## src/rtl/control_display_7seg.sv

```systemverilog
// Multiplexed seven-segment driver: sequential binary-to-BCD conversion (double dabble)
// feeding a display register, plus a free-running anode scanner with registered outputs.
module control_display_7seg #(
   parameter int unsigned N_BITS  = 4,
   parameter int unsigned N_DIG   = 2,
   parameter int unsigned REFRESH = 100000
) (
   input  logic              clk,
   input  logic              rst_n,
   input  logic [N_BITS-1:0] bin,
   input  logic              load,
   input  logic              en,
   output logic              ready,
   output logic              done,
   output logic [6:0]        seg,
   output logic [N_DIG-1:0]  an
);

   localparam int unsigned BcdW = 4 * N_DIG;
   localparam int unsigned CntW = $clog2(N_BITS + 1);
   localparam int unsigned RefW = (REFRESH > 1) ? $clog2(REFRESH) : 1;
   localparam int unsigned IdxW = (N_DIG > 1) ? $clog2(N_DIG) : 1;

   typedef enum logic [1:0] {StIdle, StConv, StUpdate} state_e;

   state_e            state_q, state_d;
   logic [N_BITS-1:0] sr_q, sr_d;
   logic [BcdW-1:0]   bcd_q, bcd_d, bcd_adj;
   logic [BcdW-1:0]   disp_q, disp_d;
   logic [CntW-1:0]   cnt_q, cnt_d;

   logic [RefW-1:0]   ref_q;
   logic [IdxW-1:0]   idx_q;
   logic [3:0]        digit;
   logic [N_DIG-1:0]  an_sel;
   logic [6:0]        seg_d;
   logic [N_DIG-1:0]  an_d;

   // Active-low segment pattern {a..g}; non-decimal nibbles blank the digit.
   function automatic logic [6:0] dec(input logic [3:0] d);
      case (d)
         4'd0:    dec = 7'b000_0001;
         4'd1:    dec = 7'b100_1111;
         4'd2:    dec = 7'b001_0010;
         4'd3:    dec = 7'b000_0110;
         4'd4:    dec = 7'b100_1100;
         4'd5:    dec = 7'b010_0100;
         4'd6:    dec = 7'b010_0000;
         4'd7:    dec = 7'b000_1111;
         4'd8:    dec = 7'b000_0000;
         4'd9:    dec = 7'b000_0100;
         default: dec = 7'h7F;
      endcase
   endfunction

   // Add 3 to every BCD nibble >= 5; nibbles are independent, no carry between them.
   always_comb begin
      bcd_adj = bcd_q;
      for (int i = 0; i < N_DIG; i++) begin
         if (bcd_q[4*i +: 4] >= 4'd5) begin
            bcd_adj[4*i +: 4] = bcd_q[4*i +: 4] + 4'd3;
         end
      end
   end

   // Conversion FSM next-state and handshake outputs.
   always_comb begin
      state_d = state_q;
      sr_d    = sr_q;
      bcd_d   = bcd_q;
      cnt_d   = cnt_q;
      disp_d  = disp_q;
      ready   = 1'b0;
      done    = 1'b0;
      unique case (state_q)
         StIdle: begin
            ready = 1'b1;
            if (load) begin
               sr_d    = bin;
               bcd_d   = '0;
               cnt_d   = '0;
               state_d = StConv;
            end
         end
         StConv: begin
            {bcd_d, sr_d} = {bcd_adj, sr_q} << 1;
            cnt_d         = cnt_q + CntW'(1);
            if (cnt_q == CntW'(N_BITS - 1)) begin
               state_d = StUpdate;
            end
         end
         StUpdate: begin
            disp_d  = bcd_q;
            done    = 1'b1;
            state_d = StIdle;
         end
         default: state_d = StIdle;
      endcase
   end

   // Conversion state and display register.
   always_ff @(posedge clk or negedge rst_n) begin
      if (!rst_n) begin
         state_q <= StIdle;
         sr_q    <= '0;
         bcd_q   <= '0;
         cnt_q   <= '0;
         disp_q  <= '0;
      end else begin
         state_q <= state_d;
         sr_q    <= sr_d;
         bcd_q   <= bcd_d;
         cnt_q   <= cnt_d;
         disp_q  <= disp_d;
      end
   end

   // Refresh counter and digit index; runs regardless of en.
   always_ff @(posedge clk or negedge rst_n) begin
      if (!rst_n) begin
         ref_q <= '0;
         idx_q <= '0;
      end else if (ref_q == RefW'(REFRESH - 1)) begin
         ref_q <= '0;
         idx_q <= (idx_q == IdxW'(N_DIG - 1)) ? '0 : idx_q + IdxW'(1);
      end else begin
         ref_q <= ref_q + RefW'(1);
      end
   end

   // Select the digit and anode for the current index, blanking when disabled.
   always_comb begin
      digit  = '0;
      an_sel = '1;
      for (int i = 0; i < N_DIG; i++) begin
         if (idx_q == IdxW'(i)) begin
            digit     = disp_q[4*i +: 4];
            an_sel[i] = 1'b0;
         end
      end
      seg_d = en ? dec(digit) : 7'h7F;
      an_d  = en ? an_sel : '1;
   end

   // Registered pins; they lag an index or enable change by one cycle.
   always_ff @(posedge clk or negedge rst_n) begin
      if (!rst_n) begin
         seg <= 7'h7F;
         an  <= '1;
      end else begin
         seg <= seg_d;
         an  <= an_d;
      end
   end

endmodule

```

## config.mk

```make
export PLATFORM = asap7
export DESIGN_NAME = control_display_7seg
export DESIGN_NICKNAME = d
export VERILOG_FILES = /design/src/rtl/control_display_7seg.sv
export SDC_FILE = /design/constraint.sdc
export NUM_CORES = 1
export LEC_CHECK = 0
export ABC_AREA = 1
export BUFFER_PORTS_ARGS = -buffer_cell BUFx4_ASAP7_75t_R
export CORE_AREA = 1 1 16.3 11.9
export CORNER = WC
export DETAILED_ROUTE_END_ITERATION = 8
export DIE_AREA = 0 0 17.3 12.9
export GPL_ROUTABILITY_DRIVEN = 1
export GPL_TIMING_DRIVEN = 0
export SETUP_SLACK_MARGIN = 10.0
export SLEW_MARGIN = 20
export SYNTH_ARGS = -nofsm -noshare
export SYNTH_HDL_FRONTEND = slang
export SYNTH_SLANG_ARGS = --single-unit
```

## constraint.sdc

```tcl
# times in ps, capacitances in fF
create_clock -name clk -period 804 [get_ports clk]
set_clock_uncertainty 10 [all_clocks]
set_input_delay 241.2 -clock clk [delete_from_list [all_inputs] [get_ports clk]]
set_output_delay 241.2 -clock clk [all_outputs]
set_load 10 [all_outputs]
```

==> out/qor.yml, run 1 <==
post-dp-hpwl_um: 462.8
grt_start_max_net_pins: 53
mostFrequentLayoutCells: "52 x DFFASRHQNx1, 52 x TIEHIx1, 46 x INVx1, 23 x NOR2x1, 23 x BUFx4"
worstMarginPinSlew_ps: 207.9
die_w_um: 17.30
core_sq_um: 164.5
arrival_ps: 425
timing.final.crit_period_ps: 676.6
routed-via-count: 2420
cts_buffer_depth: 2
wl_per_cell_um: 1.482
power_frac_clock: 0.141
wirelength_um: 630
clkTransAtPathRegs_ps: 45
cp_num_buf_inv: 2
final_util: 0.2878
route.m4.wl_um: 43
powerDensity_nw_per_um2: 4928
p_sw_mw: 0.09822
drc: 0
required_ps: 553
drive_gt1_frac: 0.2203
maxCapViolations: 0
num-fill-cells: 718
ys_ff_latch: 52
finalSetupViolCount: 0
netlist_area_sq_um: 40.07
combPwrFrac: 0.499
gp_congestion: 0.5390
postCtsSetupRepairBufs: 0
cts_resized: 0
outcome: "finished, final reports clean"
worstSetupPathType: "flop to output pin"
power.leakage_nw: 430.2
critPathLaunchType: "flop"
grt_usage: 0.03684
grt-ovfl-total: 0
cts_tree: "done"
cts.sinks: 52
swShare: 0.4211
grt_first_pass_wirelength_mm: 1.067
cts-root-buf: "BUFx4"
routedLengthm2_um: 304
finalCritPeriodShare: 0.8415
final.setup.tns_ps: 0
cts_max_level: 2
irDropWorstVdd_mv: 1.919
num_antenna_cells: 0
synth.avg_cell_area_sq_um: 0.1495
synthCells: 268
hold_path.class: "flop to flop"
power.internal_mw: 0.1346
critical_path.top_delay_family: "buffers and inverters"
cp_cell_sequence: "NOR2x1 -> BUFx3 -> BUFx4"
critPathMaxStageDelay_ps: 125
grt_pass1_vias: 2234
relSlewSlack: 0.3505
die_h_um: 12.90
ys_types: 32
start_util: 0.2436
top_layer_used: "M5"
end_kind: "output pin"
port_buffers: 18
yosysWarnings: 1
pin_count: 19
syn2layout_area_growth_pct: 18.12
rows: 40
worstPathMaxFanout: 10
vias_per_cell: 5.694
hold_viol_final: 0
rsz0062_at_grt: "false"
clock.fmax_mhz: 1478
first_iter_violations: 98
power_frac_seq: 0.360
cts_buffers: 5
ctsHoldBuffers: 0
dr_wl_m3_um: 272
yosysSeqAreaShare: 0.4920
dieArea_sq_um: 223.2
maxSlewViolCount: 0
drtPass1Iterations: 3
antenna_left: 0
final_nets: 352
synthArstFlopShare: 1.000
insertion_delay_ps: 86
synth_ff_type: "DFFASRHQNx1"
critical_path.slowest_cell: "DFFASRHQNx1"
## layout make-up
type                    count  area [sq um]  share of cell area
flip-flops and latches     52         19.71              0.4165
multi-input cells         158         17.32              0.3660
repair buffers             18         1.837             0.03882
tie cells                  52         2.274             0.04806
clock inverters             2        0.1750            0.003697
plain buffers               7        0.7144             0.01510
inverters                  50         2.274             0.04806
clock buffers               6        0.6853             0.01448
well taps                  80         2.333             0.04929
## final timing paths
check	start	end	slack (ps)	cells after the start
hold reg to reg	bcd_q[6]	bcd_q[6]	72	1
setup / recovery	state_q[1]	done	127	3
max in group asynchronous	rst_n	seg[5]	501	1
min in group asynchronous	rst_n	ref_q[10]	175	1
setup reg to reg	ref_q[0]	ref_q[11]	425	6
hold / removal	bcd_q[6]	bcd_q[6]	72	1
## cells in the mapped netlist (all sizes together) (3+ instances only)
cell       number  share of area
NAND2          24          0.058
AND2           12          0.026
OAI21          15          0.044
DFFASRHQN      52           0.49
OA22            3          0.011
NOR3            4          0.016
AND3            9          0.020
OAI22           4          0.015
NAND3           4          0.016
INV            50          0.057
AOI21           8          0.023
AO21           20          0.044
AO32            4          0.012
XOR2           12          0.049
BUF             7          0.018
NOR2           28          0.068
## per-stage QoR
stage          area [sq um]  total power, mW  hold slack [ps]  std cells  worst slack (ps)
2_1_floorplan         42.30           0.1836            69.92        319             295.0
3_3_place_gp          46.47           0.2012            72.38        417             227.3
3_5_place_dp          46.47           0.2027            72.95        417             226.5
4_1_cts               47.33           0.2357            72.08        425             122.4
5_1_grt               47.33           0.2435            74.70        425             108.2
6_report              47.33           0.2332            71.71        425             127.4
## layer usage
layer  vias up  global-route usage
M2        1383             0.09510
M4          12             0.01602
M7           -                   0
M3          88             0.06264
M1         937                   -
M5           0            0.008186
M6           0                   0
## sequential cells by signal, indices dropped and copies added (netlist names)
register and flops:
an 2, bcd_q 8, cnt_q 3, disp_q 8, idx_q 1, ref_q 17
seg 7, sr_q 4, state_q 2
## cells by family (layout without fill, tap and decap cells)
group                  count (synthesis)  count (layout)  share of synthesized area
other                                  1              52                   0.001092
XOR/XNOR                              14              14                    0.05713
AO/OA/AOI/OAI                         56              56                     0.1539
flip-flops                            52              52                     0.4920
buffers and inverters                 57              83                    0.07460
AND/OR/NAND/NOR                       88              88                     0.2213
## power groups by stage
stage | Combinational (mW) | Sequential [mW] | Clock, mW
global placement | 0.116 | 0.0855 | 0
CTS | 0.117 | 0.0842 | 0.0342
finish | 0.116 | 0.0839 | 0.0330
floorplan | 0.0992 | 0.0844 | 0
detailed placement | 0.117 | 0.0858 | 0
global route | 0.123 | 0.0851 | 0.0359
(Power assumes the default switching activity.)
==> run 2, diff against run 1 <==
==> constraint.sdc (replaced) <==
# times in ps, capacitances in fF
create_clock -name clk -period 610 [get_ports clk]
set_clock_uncertainty 10 [all_clocks]
set_input_delay 183 -clock clk [delete_from_list [all_inputs] [get_ports clk]]
set_output_delay 183 -clock clk [all_outputs]
set_load 10 [all_outputs]
==> run 2 against run 1 <==
Net effect:
- clock-buffer cell count is the same
- critical endpoint unchanged
- final cell count grew 0.47%
- clock power grew 32%
- final area grew 0.43%
- power grew 32%
- utilization grew 0.12 points
- worst hold slack is essentially flat
- critical path depth grew 1
- first-iteration DRC count shrank 30%
- sequential share of layout area shrank 0.18 points
- via count shrank 0.58%
- non-clock buffer count grew 2
- largest power group unchanged
==> out/qor.yml, run 2 (synthesis gave the netlist of run 1 again) <==
rows: 40
largest_reg_flops: 17
multiInputGateArea_sq_um: 17.38
worstPathMaxFanout: 10
regArea_sq_um: 19.71
worstMarginPinSlew_ps: 206.2
rsz0062_at_grt: "false"
critPathLaunchType: "flop"
dp.cells: 417
critPathMaxStageDelay_ps: 106
final_util: 0.2890
irDropWorstVdd_mv: 2.529
cp_cell_sequence: "INVx2 -> NOR2x2 -> BUFx3 -> BUFx4"
top_register: "ref_q"
insertion_delay_ps: 86
grt_usage: 0.03684
num_antenna_cells: 0
syn2layout_area_growth_pct: 18.63
grt_start_max_net_pins: 53
drive_gt1_frac: 0.2277
grt-ovfl-total: 0
first_iter_violations: 69
power.leakage_nw: 433.8
grt_pass1_vias: 2234
vias_per_cell: 5.635
cts_max_level: 2
worstSetupPathType: "flop to output pin"
final.setup.tns_ps: 0
num-fill-cells: 725
die_h_um: 12.90
critical_path.slowest_cell: "DFFASRHQNx1"
cts_buffers: 5
grt_first_pass_wirelength_mm: 1.067
mostFrequentLayoutCells: "52 x DFFASRHQNx1, 52 x TIEHIx1, 46 x INVx1, 23 x BUFx4, 22 x NOR2x1"
cts.sinks: 52
die_w_um: 17.30
outcome: "finished, final reports clean"
final_cells: 427
hold_path.class: "flop to flop"
reg_top3: "ref_q (17), bcd_q (8), disp_q (8)"
maxSlewViolCount: 0
antenna_left: 0
cts_buffer_depth: 2
post-dp-hpwl_um: 462.8
end_kind: "output pin"
cts_tree: "done"
timing.final.crit_period_ps: 582.9
final_nets: 354
finalCritPeriodShare: 0.9556
arrival_ps: 390
clock.fmax_mhz: 1715
drc: 0
cts-root-buf: "BUFx4"
hold_viol_final: 0
relSlewSlack: 0.3555
port_buffers: 18
pin_count: 19
wl_per_cell_um: 1.480
wirelength_um: 632
routed-via-count: 2406
maxCapViolations: 0
clkTransAtPathRegs_ps: 45
finalSetupViolCount: 0
drtPass1Iterations: 2
required_ps: 417
core_sq_um: 164.5
start_util: 0.2436
powerDensity_nw_per_um2: 6498
dieArea_sq_um: 223.2
gp_congestion: 0.5390
==> run 2: cell types whose count changed in the layout (fill, tap and decap cells not counted), sizes merged <==
| cell | previous run | this run |
|---|---|---|
| BUF | 31 | 33 |
==> run 2: path summary, 6_finish.rpt <==
check | slack, ps | end | cells past startpoint | from
setup / recovery | 27 | done | 4 | state_q[0]
hold / removal | 72 | bcd_q[6] | 1 | bcd_q[6]
setup reg to reg | 230 | ref_q[11] | 6 | ref_q[0]
hold reg to reg | 72 | bcd_q[6] | 1 | bcd_q[6]
max in group asynchronous | 365 | seg[5] | 1 | rst_n
min in group asynchronous | 117 | ref_q[10] | 1 | rst_n
==> run 2: layer usage <==
layer / part of all wire / wire, um / track usage / vias up
M1: - / - / - / 941
M2: 0.48 / 301 / 0.09510 / 1377
M3: 0.44 / 275 / 0.06264 / 78
M4: 0.071 / 45 / 0.01602 / 10
M5: 0.014 / 9 / 0.008186 / 0
M6: 0 / 0 / 0 / 0
M7: 0 / 0 / 0 / -
==> run 2: repair_timing <==
item | 4_1_cts | 5_1_grt
hold buffers | 0 | 0
resized for setup | 1 | 0
setup buffers | 0 | 2
setup endpoints to repair | 1 | 1
==> run 2: per-stage QoR <==
stage / hold slack, ps / total power, mW / setup slack [ps] / instance area (sq um)
finish: 71.75 / 0.3089 / 27.07 / 47.53
floorplan: 69.92 / 0.2419 / 159.2 / 42.30
detailed placement: 72.95 / 0.2671 / 90.65 / 46.47
global route: 74.70 / 0.3224 / 11.64 / 47.53
global placement: 72.38 / 0.2651 / 91.49 / 46.47
CTS: 72.08 / 0.3110 / 17.96 / 47.39
==> run 2: worst max-delay path: cells and delay by family (launching register included) <==
kind	cells	cell delay, ps
simple gates	1	42
buf+inv	3	151
flops	1	106
==> run 2: where the power goes <==
group	switching, mW	total [mW]	internal (mW)
Combinational	0.0898	0.155	0.0649
Clock	0.0261	0.0435	0.0173
Sequential	0.0143	0.110	0.0960
==> run 2: area by class of cell <==
cell class,count,area share
Clock buffer,6,0.01442
Multi-Input combinational cell,158,0.3656
Tie cell,52,0.04785
Timing Repair Buffer,20,0.04172
Buffer,7,0.01503
Clock inverter,2,0.003681
Inverter,50,0.04785
Sequential cell,52,0.4147
Tap cell,80,0.04908
